[config.mk]
export PLATFORM = asap7
export DESIGN_NAME = serial_subtractor
export DESIGN_NICKNAME = d
export VERILOG_FILES = /design/src/rtl/serial_subtractor_pkg.sv /design/src/rtl/serial_subtractor_full_subtractor.sv /design/src/rtl/serial_subtractor.sv
export SDC_FILE = /design/constraint.sdc
export NUM_CORES = 1
export LEC_CHECK = 0
export ABC_AREA = 1
export BUFFER_PORTS_ARGS = -buffer_cell BUFx2_ASAP7_75t_R
export CORE_UTILIZATION = 30
export CORNER = BC
export DETAILED_ROUTE_END_ITERATION = 6
export PLACE_DENSITY_LB_ADDON = 0.05
export SETUP_SLACK_MARGIN = 50.0
export SYNTH_ARGS = -nofsm -noshare
export SYNTH_HDL_FRONTEND = slang
export SYNTH_SLANG_ARGS = --single-unit
[constraint.sdc]
# times in ps, capacitances in fF
create_clock -name clk -period 140 [get_ports clk]
set_input_delay 21 -clock clk [delete_from_list [all_inputs] [get_ports clk]]
set_output_delay 21 -clock clk [all_outputs]
set_load 10 [all_outputs]
[src/rtl/serial_subtractor_pkg.sv]
// Shared definitions for the bit-serial arithmetic blocks.
package serial_subtractor_pkg;

    localparam int unsigned SUB_WIDTH_DEFAULT = 4;
    localparam int unsigned SUB_CW_DEFAULT    = 3;

    typedef enum logic [1:0] {
        ST_IDLE  = 2'd0,
        ST_SHIFT = 2'd1,
        ST_DONE  = 2'd2
    } sub_state_e;

endpackage

[src/rtl/serial_subtractor_full_subtractor.sv]
// One-bit full subtractor built from two half-subtractor stages.
module full_subtractor (
    input  logic a,
    input  logic b,
    input  logic bin,
    output logic d,
    output logic bout
);

    logic hs1_d;
    logic hs1_b;
    logic hs2_b;

    // First half subtractor: a - b
    assign hs1_d = a ^ b;
    assign hs1_b = ~a & b;

    // Second half subtractor: (a - b) - bin
    assign d     = hs1_d ^ bin;
    assign hs2_b = ~hs1_d & bin;

    // Either stage may generate the borrow
    assign bout  = hs1_b | hs2_b;

endmodule

[src/rtl/serial_subtractor.sv]
// Bit-serial unsigned subtractor: Diff = P - Q, LSB first, one bit per clock.
module serial_subtractor
    import serial_subtractor_pkg::*;
#(
    parameter int unsigned WIDTH = SUB_WIDTH_DEFAULT,
    parameter int unsigned CW    = SUB_CW_DEFAULT
) (
    input  logic             clk,
    input  logic             rst,
    input  logic             start,
    input  logic [WIDTH-1:0] P,
    input  logic [WIDTH-1:0] Q,
    output logic             busy,
    output logic             done,
    output logic [WIDTH:0]   Diff
);

    localparam logic [CW-1:0] LAST_BIT = CW'(WIDTH - 1);

    sub_state_e       state_q,  state_d;
    logic [WIDTH-1:0] a_q,      a_d;
    logic [WIDTH-1:0] b_q,      b_d;
    logic [WIDTH-1:0] r_q,      r_d;
    logic             borrow_q, borrow_d;
    logic [CW-1:0]    count_q,  count_d;
    logic [WIDTH:0]   diff_q,   diff_d;

    logic             fs_d;
    logic             fs_bout;

    full_subtractor u_fs (
        .a    (a_q[0]),
        .b    (b_q[0]),
        .bin  (borrow_q),
        .d    (fs_d),
        .bout (fs_bout)
    );

    // State, datapath and result registers
    always_ff @(posedge clk or posedge rst) begin
        if (rst) begin
            state_q  <= ST_IDLE;
            a_q      <= '0;
            b_q      <= '0;
            r_q      <= '0;
            borrow_q <= 1'b0;
            count_q  <= '0;
            diff_q   <= '0;
        end else begin
            state_q  <= state_d;
            a_q      <= a_d;
            b_q      <= b_d;
            r_q      <= r_d;
            borrow_q <= borrow_d;
            count_q  <= count_d;
            diff_q   <= diff_d;
        end
    end

    // Next-state and datapath update; DONE accepts start like IDLE for back-to-back runs
    always_comb begin
        state_d  = state_q;
        a_d      = a_q;
        b_d      = b_q;
        r_d      = r_q;
        borrow_d = borrow_q;
        count_d  = count_q;
        diff_d   = diff_q;
        unique case (state_q)
            ST_IDLE, ST_DONE: begin
                if (start) begin
                    a_d      = P;
                    b_d      = Q;
                    r_d      = '0;
                    borrow_d = 1'b0;
                    count_d  = '0;
                    state_d  = ST_SHIFT;
                end else begin
                    state_d  = ST_IDLE;
                end
            end
            ST_SHIFT: begin
                r_d      = {fs_d, r_q[WIDTH-1:1]};
                a_d      = a_q >> 1;
                b_d      = b_q >> 1;
                borrow_d = fs_bout;
                count_d  = count_q + CW'(1);
                if (count_q == LAST_BIT) begin
                    // Final bit and borrow go straight into Diff, bypassing r_q
                    diff_d  = {fs_bout, fs_d, r_q[WIDTH-1:1]};
                    state_d = ST_DONE;
                end
            end
            default: state_d = ST_IDLE;
        endcase
    end

    assign busy = (state_q == ST_SHIFT);
    assign done = (state_q == ST_DONE);
    assign Diff = diff_q;

endmodule

# Word level (Yosys, flattened, before mapping)
# Index checks and enable logic that the tools add are counted.
totals:
  reg_bits: 23
  inputBits: 11
  out_inout_bits: 7
  elab_cells: 38
op_classes:
  n_addsub: 1
  n_eq_ne: 5
  mux: 13
  bitwise: 7
  n_reduce_logical: 5
op_table:
  columns: ["cell", "n"]
  rows:
  - ["$pmux W4 S2", 3]
  - ["$mux W4", 3]
  - ["$pmux W3 S2", 1]
  - ["$pmux W2 S2", 1]
  - ["$reduce_and A2 Y1", 2]
  - ["$add A3 B1 Y3 const B", 1]
  - ["$eq A3 B2 Y1 const B", 1]
  - ["$mux W3", 1]
  - ["$and A1 B1 Y1", 2]
  - ["$eq A2 B1 Y1 const B", 1]
  - ["$eq A2 B2 Y1 const B", 1]
  - ["$logic_not A2 Y1", 1]
  - ["$mux W1", 2]
  - ["$mux W2", 1]
  - ["$ne A2 B1 Y1 const B", 1]
  - ["$ne A2 B2 Y1 const B", 1]
  - ["$not A1 Y1", 2]
  - ["$pmux W1 S2", 1]
  - ["$reduce_bool A2 Y1", 1]
  - ["$reduce_or A2 Y1", 1]
  - ["$xor A1 B1 Y1", 2]
  - ["$or A1 B1 Y1", 1]

# Logic depth before layout (Yosys ltp)
# Gate-level depths: netlist of the first run.
logic_depth:
  ltp_word: 5
  mapped_depth: 6
  depth_no_buf: 5

# Cells and area by module
# Synthesis of the first run repeated with hierarchy kept, for this count alone.
hier_totals:
  hier_cells: 113
  hier_area_um2: 16.884
by_module_without_submodules:
  columns: ["mod", "n_inst", "cells_per_inst", "area_each_um2", "seq_area_each_um2"]
  rows:
  - ["serial_subtractor", 1, 110, 16.534, 8.340]
  - ["full_subtractor", 1, 3, 0.350, 0.000]

# Worst setup path after synthesis of the first run
# OpenSTA, ideal clock, no wires.
synth_path:
  kind: "register -> register"
  start: "reg state_q[0]"
  end: "reg a_q[1]"
  setup_ps: 14.9
  arrival_time_ps: 136.7
  required_ps: 125.1
  slack_ps: -11.6
  stages_incl_launch_ff: 6
  path_cell_list: "DFFASRHQNx1 AND2x4 NOR2x2 BUFx6f NAND2x1 NAND2x1"
synth_between:
  elab_chain_cells: 4
synth_rtl:
  columns: ["element", "line", "text"]
  rows:
  - ["start: declaration", "serial_subtractor.sv:20", "sub_state_e state_q, state_d;"]
  - ["start signal: assignment", "serial_subtractor.sv:50", "state_q <= state_d;"]
  - ["$eq A2 B2 Y1 or $logic_not A2 Y1 (tied branches)", "serial_subtractor.sv:69", "unique case (state_q)"]
  - ["$reduce_or A2 Y1", "serial_subtractor.sv:69", null]
  - ["$ne A2 B2 Y1 (no source line) or $reduce_bool A2 Y1 (tied branches)", null, null]
  - ["$reduce_and A2 Y1 (no source line)", null, null]
  - ["end signal: assignment", "serial_subtractor.sv:43", "a_q <= '0;"]
  - ["end signal: assignment", "serial_subtractor.sv:51", "a_q <= a_d;"]
  - ["end: declaration", "serial_subtractor.sv:21", "logic [WIDTH-1:0] a_q, a_d;"]
# Several ways; a longest one is shown, not always the timed one.
# A chain may end at the register's enable or synchronous reset.

# Final worst setup path of the first run
layout_path:
  start: "reg state_q[0]"
  end: "out done"
layout_between:
  elab_chain_cells: 1
layout_rtl:
  columns: ["element", "line", "text"]
  rows:
  - ["$eq A2 B2 Y1", "serial_subtractor.sv:99", "assign done = (state_q == ST_DONE);"]
  - ["end: declaration", "serial_subtractor.sv:14", "output logic done,"]
# Every way passes these cells.

==> results of run 1 <==
how the worst min path moves through the flow:
stage	end	start	cells past startpoint
after floorplan	a_q[0]	P[0]	2
after detailed placement	b_q[0]	Q[0]	3
after CTS	state_q[0]	rst	3
final	b_q[3]	rst	3
after global routing	b_q[3]	rst	3
after global placement	a_q[0]	P[0]	3
cells in the final DEF (no fill, tap or decap), types with 3 or more instances in the layout:
master / instances
OAI21x1: 6
BUFx6f: 14
INVx1: 13
NAND3x1: 4
NOR2x1: 7
AND3x1: 3
NAND2x2: 3
AO21x1: 7
NAND2x1: 17
BUFx3: 20
TIEHIx1: 22
BUFx2: 19
NOR2x2: 4
DFFASRHQNx1: 22
INVx2: 9
AOI22x1: 6
logic make-up (layout without fill, tap and decap cells):
family          count (synthesis)  after routing  share of synthesized area [%]
buf+inv                        26             77                           8.76
compound gates                 22             22                           14.8
flops                          22             22                           49.1
fa+ha+maj                       1              1                           1.20
other cells                     1             22                          0.258
simple gates                   40             41                           24.9
xor+xnor                        1              1                          0.945
stage by stage:
step,hold WS (ps),instances,util [%]
finish,0.192,240,46.1
global route,1.46,240,46.1
CTS,2.46,235,45.0
detailed placement,35.4,215,39.9
global placement,35.3,215,39.9
floorplan,21.9,134,-
layout make-up:
class / instances / area, um2 / area share, %
clock buffers: 3 / 0.219 / 0.874
inverters: 22 / 1.09 / 4.37
multi-input cells: 65 / 7.36 / 29.4
flip-flops and latches: 22 / 8.34 / 33.3
well taps: 54 / 1.57 / 6.29
tie cells: 22 / 0.962 / 3.84
repair buffers: 52 / 5.48 / 21.9
what timing repair did:
| action | CTS | global route |
|---|---|---|
| hold buffers | 6 | 0 |
| setup buffers | 9 | 5 |
| resized for setup | 33 | 3 |
| endpoints found under the setup margin | 29 | 29 |
| hold endpoints to repair | 6 | 0 |
| pin swaps | 7 | 15 |
| cloned | 2 | 0 |
worst max-delay path, cell delays in order, from the launching register on:
cell and delay [ps]:
DFFASRHQNx1 53, INVx2 11, BUFx6f 14, NOR2x2 6, BUFx6f 16
registers in the layout, summed over array words and instances, names as in the netlist:
signal and count:
state_q 2, borrow_q 1, r_q 3, b_q 4
Diff 5, a_q 4, count_q 3
routing by layer:
metal | GRT usage, % | part of all wire (%)
M7 | 0 | 0
M6 | 0 | 0
M5 | 1.87 | 3.1
M4 | 1.70 | 5.5
M3 | 9.68 | 50
M2 | 10.7 | 41
power groups by stage:
| stage | clock, W | sequential [W] | combinational (W) |
|---|---|---|---|
| after floorplan | 0 | 0.000448 | 0.000754 |
| after global placement | 0 | 0.000439 | 0.000955 |
| after detailed placement | 0 | 0.000439 | 0.000956 |
| after CTS | 0.000105 | 0.000434 | 0.00119 |
| after global routing | 0.000114 | 0.000439 | 0.00129 |
| final | 0.000103 | 0.000433 | 0.00124 |
==> impl_results.md, run 1 <==
* Pre-CTS setup slack at -5.98 ps
* M2 Wirelength at 132 um
* Slew @ Worst Pin at roughly 57 ps
* Ant diodes at 0
* Worst VDD drop at about 0.012 V
* Internal Power at around 0.001 W
* Ys async rst share at between 90% and 100%
* Port bufs at 17
* First-pass GRT wire length at around 550 um
* Gr usage total at under 10%
* CTS tree: built
* NetSw at 0.000783 W
* Setup crit start kind: flop
* Pwr dens at around 70000 mW/mm2
* R2R Setup Slk at -13 ps
* Violated checks: negative setup slack
* Routed WL at around 330 um
* Clk pwr share at slightly below 6%
* DIE AREA at approximately 90 um2
* Post-synth top area share at 49.1%
* Drt pass-1 iters at 3
* FF-to-FF path depth at 5
* Post-synthesis cell type count at 22
* Worst setup margin at -19.0 ps
* Crit end category: primary output
* CTS H-tree depth at 1
* LEAKAGE at about 13 nW
* Mapped Cells at between 100 and 150
* Final Hold Vio Count at 0
* CP Data Arrival Time at around 140 ps
* Initial core utilization at a little under a third
* Final instance area at between 20 and 30 um2
* Fmax at 6290 MHz
* CP Launch Point: state_q[0]
* Placed Area at around 22 um2
* M4 WL at around 18 um
* Largest net degree at the start of global routing at 23
* Clk pin slew, worst setup/hold paths at 28 ps
* Cell Rows at 27
* Skew-Pair Late Insertion Delay at about 36 ps
* Final setup fails at 22
* Filler Cell Count at between 300 and 400
* Cell Area, Synth at 17.0 um2
* Bufs on Longest Clock Path at 2
* Layout cell share with drive strength beyond 1 at approximately two fifths
* Switching Fraction at roughly 44%
* Average routed wire per standard cell at roughly 1.4 um
* Status: finished, violations left
* RR Endpoint: count_q[0]
* Dpl hpwl at between 200 and 250 um
* Final worst-path cycle share at 114%
* Seq/Total Area, Yosys at between 40% and 50%
* Comb pwr share at between 60% and 70%
* Required @ worst endpoint at about 120 ps
* I/O pin count at 18
* Critical path type: flop to primary output
* FF+latch count, synth at 22
* Post-route DRC at 0
* Crit Path Max Fanout at 2
* Vias in the first global route at between 1000 and 1500
* Max-capacitance violation count at 0
* Initial detailed-routing violation count at 24
* Main synth FF type: DFFASRHQNx1
* CTS Buf Count at 3
* Reg power frac at approximately 24%
* Gpl congestion at 0.495
* Top post-synthesis cells by count: DFFASRHQNx1, INVx1, NAND2x1, NOR2x1, AO21x1
* Clock root buffer: BUFx2
* Total gr overflow at 0
* Hold crit path type: input port to asynchronous set/reset pin
* Dominant cell type by area after synthesis: DFFASRHQNx1
* CP Capture Point: done
* Mean Syn Cell Area at between 0.15 and 0.2 um2
* Pwr Total at ~0.0018 W
* Final min period at roughly 160 ps
* Slew HR at just over 80%
* Area grow syn2layout at 47.5%
* Core Region at between 50 and 60 um2
* Final Net Count at 200
* Skew final at ~3.0 ps
* DRT antenna net count at 0
* Setup TNS at -159 ps
* Die Wd at 9.52 um
* Worst reg2reg startpoint: state_q[0]
* RSZ-0062 raised after global routing: yes
* Synth area leaders: DFFASRHQNx1, NAND2x1, AOI22x1, INVx1, NOR2x1
* Clock sink count at 22
* DR WL M3 at ~160 um
* Vias at 1172
* Die height at 9.52 um
* Fin. max-slew vios at 0
* Top-count cell post-synth: DFFASRHQNx1
* Vias per cell at 4.88
* Synth warn at 1
No activity file was read; power rests on OpenSTA's default activity.
==> run 2, diff against run 1 <==
- clock period: 140 -> 163 ps (I/O delays scaled with it)
==> run 2 against run 1 <==
  * The run now ends clean
  * Combinational power shrank 14%
  * Cell count is 0.42% lower
  * Hold slack improved by 2.4 ps
  * First-iteration DRC count is 79% lower
  * Utilization up 0.21 points
  * Largest cell class unchanged
==> impl_results.md, run 2 (synthesis gave the netlist of run 1 again) <==
* Final worst-path cycle share at about 97%
* Port bufs at 17 (unchanged)
* DRT antenna net count at 0 (unchanged)
* Dpl hpwl at 224 um (-0.45%)
* Crit Path Max Fanout at 2 (unchanged)
* Die height at 9.52 um (unchanged)
* RSZ-0062 raised after global routing: yes
* Pwr dens at 61100 mW/mm2 (-14%)
* Slew HR at 83.5% (+1.1 points)
* R2R Setup Slk at 6 ps (+19 ps)
* Core Region at 54.3 um2 (unchanged)
* Final Net Count at 198 (-1.0%)
* Final setup fails at 0 (-100%)
* Placed Area at 20.8 um2 (-4.0%)
* Crit end category: primary output
* Layout cell share with drive strength beyond 1 at 41.6% (+1.3 points)
* Max FFs per register at 5 (unchanged)
* Vias at 1152 (-1.7%)
* Total gr overflow at 0 (unchanged)
* Setup crit start kind: flop
* Post-route DRC at 0 (unchanged)
* Final instance area at 25.2 um2 (+0.47%)
* CP Data Arrival Time at 133 ps (-5 ps)
* Fmax at about 6400 MHz
* Worst setup margin at 5.64 ps (+24.7 ps)
* Hold crit path type: input port to asynchronous set/reset pin
* Slew @ Worst Pin at 52.8 ps (-3.67 ps)
* Skew final at 2.79 ps (-0.224 ps)
* Average routed wire per standard cell at 1.36 um (+0.42%)
* Clk pin slew, worst setup/hold paths at 32 ps (+3 ps)
* Routed WL at 325 um (unchanged)
* Skew-Pair Late Insertion Delay at 36 ps (about the same)
* Vias in the first global route at 1142 (-4.9%)
* Max-capacitance violation count at 0 (unchanged)
* Drt pass-1 iters at 2 (-1)
* Largest net degree at the start of global routing at 23 (unchanged)
* Initial core utilization at 31.2% (unchanged)
* Area grow syn2layout at 48.2%
* Gr usage total at 4.88% (-0.025 points)
* Initial detailed-routing violation count at 5 (-79%)
* Clock root buffer: BUFx2
* Hold WS at 2.56 ps (+2.36 ps)
* Clock sink count at 22 (unchanged)
* Pre-CTS setup slack at 8.11 ps (+14.1 ps)
* CTS Buf Count at 3 (unchanged)
* Final Hold Vio Count at 0 (unchanged)
* Filler Cell Count at 304 (-2.3%)
* Required @ worst endpoint at 139 ps (+20 ps)
* Ant diodes at 0 (unchanged)
* Status: finished, final reports clean
* Most frequent cells in the layout: DFFASRHQNx1, TIEHIx1, BUFx2
* CTS H-tree depth at 1 (unchanged)
* Setup TNS at 0 ps (+159 ps)
* I/O pin count at 18 (unchanged)
* First-pass GRT wire length at 543 um (-0.37%)
* Critical path type: flop to primary output
* Bufs on Longest Clock Path at 2 (unchanged)
* Cell Rows at 27 (unchanged)
* Die Wd at 9.52 um (unchanged)
* Fin. max-slew vios at 0 (unchanged)
* Vias per cell at 4.82 (-1.3%)
* Worst VDD drop at 0.0101 V (-17%)
* Final min period at between 150 and 200 ps
* Gpl congestion at 0.501 (+1.2%)
* LEAKAGE at 12.9 nW (+1.2%)
* CTS tree: built
* DIE AREA at 90.6 um2 (unchanged)
[run 2: path summary, 6_finish.rpt]
kind / startpoint / end / cells after the start
setup / recovery: state_q[0] / busy / 3
hold / removal: rst / b_q[2] / 3
setup reg to reg: state_q[0] / b_q[0] / 7
hold reg to reg: b_q[3] / b_q[2] / 3
max in group asynchronous: rst / r_q[1] / 3
min in group clk: P[3] / a_q[3] / 3
[run 2: routing by layer]
metal / up-vias / track usage (%) / wire length (um)
M7: - / 0 / 0
M6: 0 / 0 / 0
M5: 0 / 1.92 / 10
M4: 10 / 1.70 / 19
M3: 37 / 9.65 / 160
M2: 638 / 10.6 / 134
M1: 467 / - / -
[run 2: power breakdown]
| group | internal [W] | switching, W |
|---|---|---|
| Sequential | 0.000322 | 0.0000485 |
| Combinational | 0.000497 | 0.000570 |
| Clock | 0.0000288 | 0.0000699 |
[run 2: timing repair]
item	in CTS	in global routing
gates cloned	1	0
endpoints found under the setup margin	29	29
gates resized for setup	46	6
hold buffers	6	0
endpoints found under the hold margin	6	0
setup buffers	19	1
pin swaps	6	5
[run 2: metrics by stage]
step | power (W) | instances | util [%]
2_1_floorplan | 0.00103 | 134 | -
3_3_place_gp | 0.00111 | 208 | 38.3
3_5_place_dp | 0.00111 | 208 | 38.3
4_1_cts | 0.00151 | 238 | 45.5
5_1_grt | 0.00159 | 239 | 46.3
6_report | 0.00154 | 239 | 46.3
[run 2: final cells by class]
type	count	area (um2)	area share, %
timing repair buffer	51	5.42	21.6
tie	22	0.962	3.83
inverter	22	1.09	4.35
sequential	22	8.34	33.2
multi-input combinational	64	7.46	29.7
tap	54	1.57	6.26
clock buffer	3	0.219	0.870
clock inverter	1	0.0729	0.290
[run 2: critical path, cell delays in order, from the launching register on]
cell,delay [ps]
DFFASRHQNx1,50
BUFx3,19
NOR2x2,9
BUFx6f,17
==> run 3, diff against run 2 <==
--- a/config.mk
+++ b/config.mk
@@ -7,8 +7,8 @@
 export LEC_CHECK = 0
 export ABC_AREA = 1
-export BUFFER_PORTS_ARGS = -buffer_cell BUFx2_ASAP7_75t_R
 export CORE_UTILIZATION = 30
 export CORNER = BC
 export DETAILED_ROUTE_END_ITERATION = 6
+export DONT_BUFFER_PORTS = 1
 export PLACE_DENSITY_LB_ADDON = 0.05
 export SETUP_SLACK_MARGIN = 50.0
==> constraint.sdc (replaced) <==
# times in ps, capacitances in fF
create_clock -name clk -period 163 [get_ports clk]
set_input_delay 24.45 -clock clk [delete_from_list [all_inputs] [get_ports clk]]
set_output_delay 24.45 -clock clk [all_outputs]
set_load 1 [all_outputs]
==> run 3 against run 2 <==
  * Total power is 16% lower
  * Critical path type unchanged
  * Largest cell class unchanged
  * Combinational power is 24% lower
  * Cell count is 6.3% lower
  * First-iteration DRC count grew to 6.0 times the previous value
==> impl_results.md, run 3 (synthesis gave the netlist of run 1 again) <==
* Vias per cell at 5.04 (+4.5%)
* Delay of the slowest critical-path stage at 47 ps (-3 ps)
* Area grow syn2layout at 35.7%
* CP Data Arrival Time at 130 ps (-3 ps)
* Final Hold Vio Count at 0 (unchanged)
* Core Region at 54.3 um2 (unchanged)
* CTS tree: built
* Pre-CTS setup slack at 14.3 ps (+6.21 ps)
* Worst VDD drop at 0.00896 V (-11%)
* Skew-Pair Late Insertion Delay at 36 ps (about the same)
* Final setup fails at 0 (unchanged)
* CP Launch Point: state_q[0]
* Port bufs at 0 (-17)
* Pwr dens at 56300 mW/mm2 (-7.8%)
* Slew HR at 54.2% (-29 points)
* Vias in the first global route at 1135 (-0.61%)
* Crit end category: primary output
* Max-capacitance violation count at 0 (unchanged)
* Master of the slowest instance on the critical path: DFFASRHQNx1
* Skew final at 2.53 ps (-0.261 ps)
* Required @ worst endpoint at 139 ps (about the same)
* Routed WL at 311 um (-4.3%)
* LEAKAGE at 10.8 nW (-16%)
* Critical Path, Cell by Cell: BUFx3 > NOR2x2 > BUFx6f
* Clock root buffer: BUFx2
* Layout cell share with drive strength beyond 1 at 32.4% (-9.3 points)
* Post-route DRC at 0 (unchanged)
* Gpl congestion at 0.505 (+0.76%)
* Vias at 1128 (-2.1%)
* FF-to-FF path depth at 7 (unchanged)
* Hold crit path type: input port to asynchronous set/reset pin
* Dpl hpwl at 207 um (-7.2%)
* DR WL M3 at 157 um (-1.9%)
* DRT antenna net count at 0 (unchanged)
* Drt pass-1 iters at 2 (unchanged)
* I/O pin count at 18 (unchanged)
* Crit Path Max Fanout at 7 (+5)
* DIE AREA at 90.6 um2 (unchanged)
* Setup TNS at 0 ps (unchanged)
* Cell Rows at 27 (unchanged)
* Final Net Count at 183 (-7.6%)
* Bufs on Longest Clock Path at 2 (unchanged)
* Initial detailed-routing violation count at 30 (+25)
* Die height at 9.52 um (unchanged)
* Setup crit start kind: flop
* Largest net degree at the start of global routing at 23 (unchanged)
* Average routed wire per standard cell at 1.39 um (+2.1%)
* Fmax at 6480 MHz (+2.0%)
* Worst setup margin at 8.74 ps (+3.09 ps)
* Clk pin slew, worst setup/hold paths at 29 ps (-2 ps)
* Total gr overflow at 0 (unchanged)
* Final worst-path cycle share at 94.6% (-1.9 points)
* Clock sink count at 22 (unchanged)
* Area of the multi-input gates at 7.35 um2 (-1.6%)
* CTS H-tree depth at 1 (unchanged)
* Status: finished, final reports clean
* RSZ-0062 raised after global routing: yes
* Most frequent cells in the layout: DFFASRHQNx1, TIEHIx1, BUFx2
* Final min period at 154 ps (-3.09 ps)
* Die Wd at 9.52 um (unchanged)
* M2 Wirelength at 128 um (-4.5%)
* Fin. max-slew vios at 0 (unchanged)
* Initial core utilization at 31.2% (unchanged)
* Gr usage total at 4.70% (-0.19 points)
* First-pass GRT wire length at 525 um (-3.3%)
* Max FFs per register at 5 (unchanged)
* Slew @ Worst Pin at 147 ps (+93.7 ps)
* Ant diodes at 0 (unchanged)
* Filler Cell Count at 277 (-8.9%)
* Worst reg2reg startpoint: state_q[0]
* Critical path type: flop to primary output
* M4 WL at 17 um (-11%)
* CTS Buf Count at 3 (unchanged)
* FF/Latch Area at 8.34 um2 (unchanged)
## run 3: cell count changes in the layout (fill, tap and decap cells not counted), moves of 4 or more
| cell | delta |
|---|---|
| BUFx3 | -4 |
| BUFx6f | -9 |
| INVx1 | +5 |
| INVx2 | -6 |
## run 3: worst paths after layout
path                                end  slack [ps]
worst max-delay path               busy           9
worst min-delay path             b_q[3]           6
worst max register to register   b_q[1]          14
worst min register to register  Diff[4]          47
max in group asynchronous       Diff[3]         131
min in group clk                 a_q[3]           7
## run 3: layer usage
metal | global-route usage, % | vias to the layer above | share of wire (%)
M1 | - | 437 | -
M2 | 10.1 | 647 | 41
M3 | 9.68 | 35 | 50
M4 | 1.65 | 9 | 5.5
M5 | 1.39 | 0 | 2.6
M6 | 0 | 0 | 0
M7 | 0 | - | 0
## run 3: worst max-delay path, delay by kind of cell, from the launching register on
family	cells	cell delay, ps
buffers and inverters	2	35
DFF	1	47
and+or+nand+nor	1	10
## run 3: timing repair
| action | in CTS | in global routing |
|---|---|---|
| endpoints found under the setup margin | 29 | 29 |
| setup buffers | 14 | 0 |
| pin swaps | 7 | 3 |
| cloned | 1 | 0 |
| endpoints found under the hold margin | 8 | 0 |
| hold buffers | 15 | 0 |
| gates resized for setup | 15 | 0 |
## run 3: final cells by class
| cell class | instances | area share, % |
|---|---|---|
| inverter | 22 | 4.49 |
| sequential | 22 | 36.2 |
| timing repair buffer | 36 | 14.7 |
| clock buffer | 4 | 1.71 |
| multi-input combinational | 64 | 31.9 |
| tie | 22 | 4.18 |
| tap | 54 | 6.84 |
## run 3: metrics by stage
stage               hold slack (ps)  utilization [%]  cells  total power, W  area [um2]
floorplan                      25.4                -    134        0.000938        17.9
finish                         5.80             42.4    224         0.00130        23.0
global route                   5.60             42.4    224         0.00135        23.0
global placement               26.3             35.9    190        0.000981        19.5
detailed placement             26.3             35.9    190        0.000984        19.5
CTS                            6.28             42.4    224         0.00131        23.0
## run 3: power by group
part / switching (W) / internal, W / leakage, nW
Combinational: 0.000440 / 0.000374 / 8.07
Clock: 0.0000667 / 0.0000528 / 0.283
Sequential: 0.0000419 / 0.000322 / 2.46
Total: 0.000549 / 0.000749 / 10.8
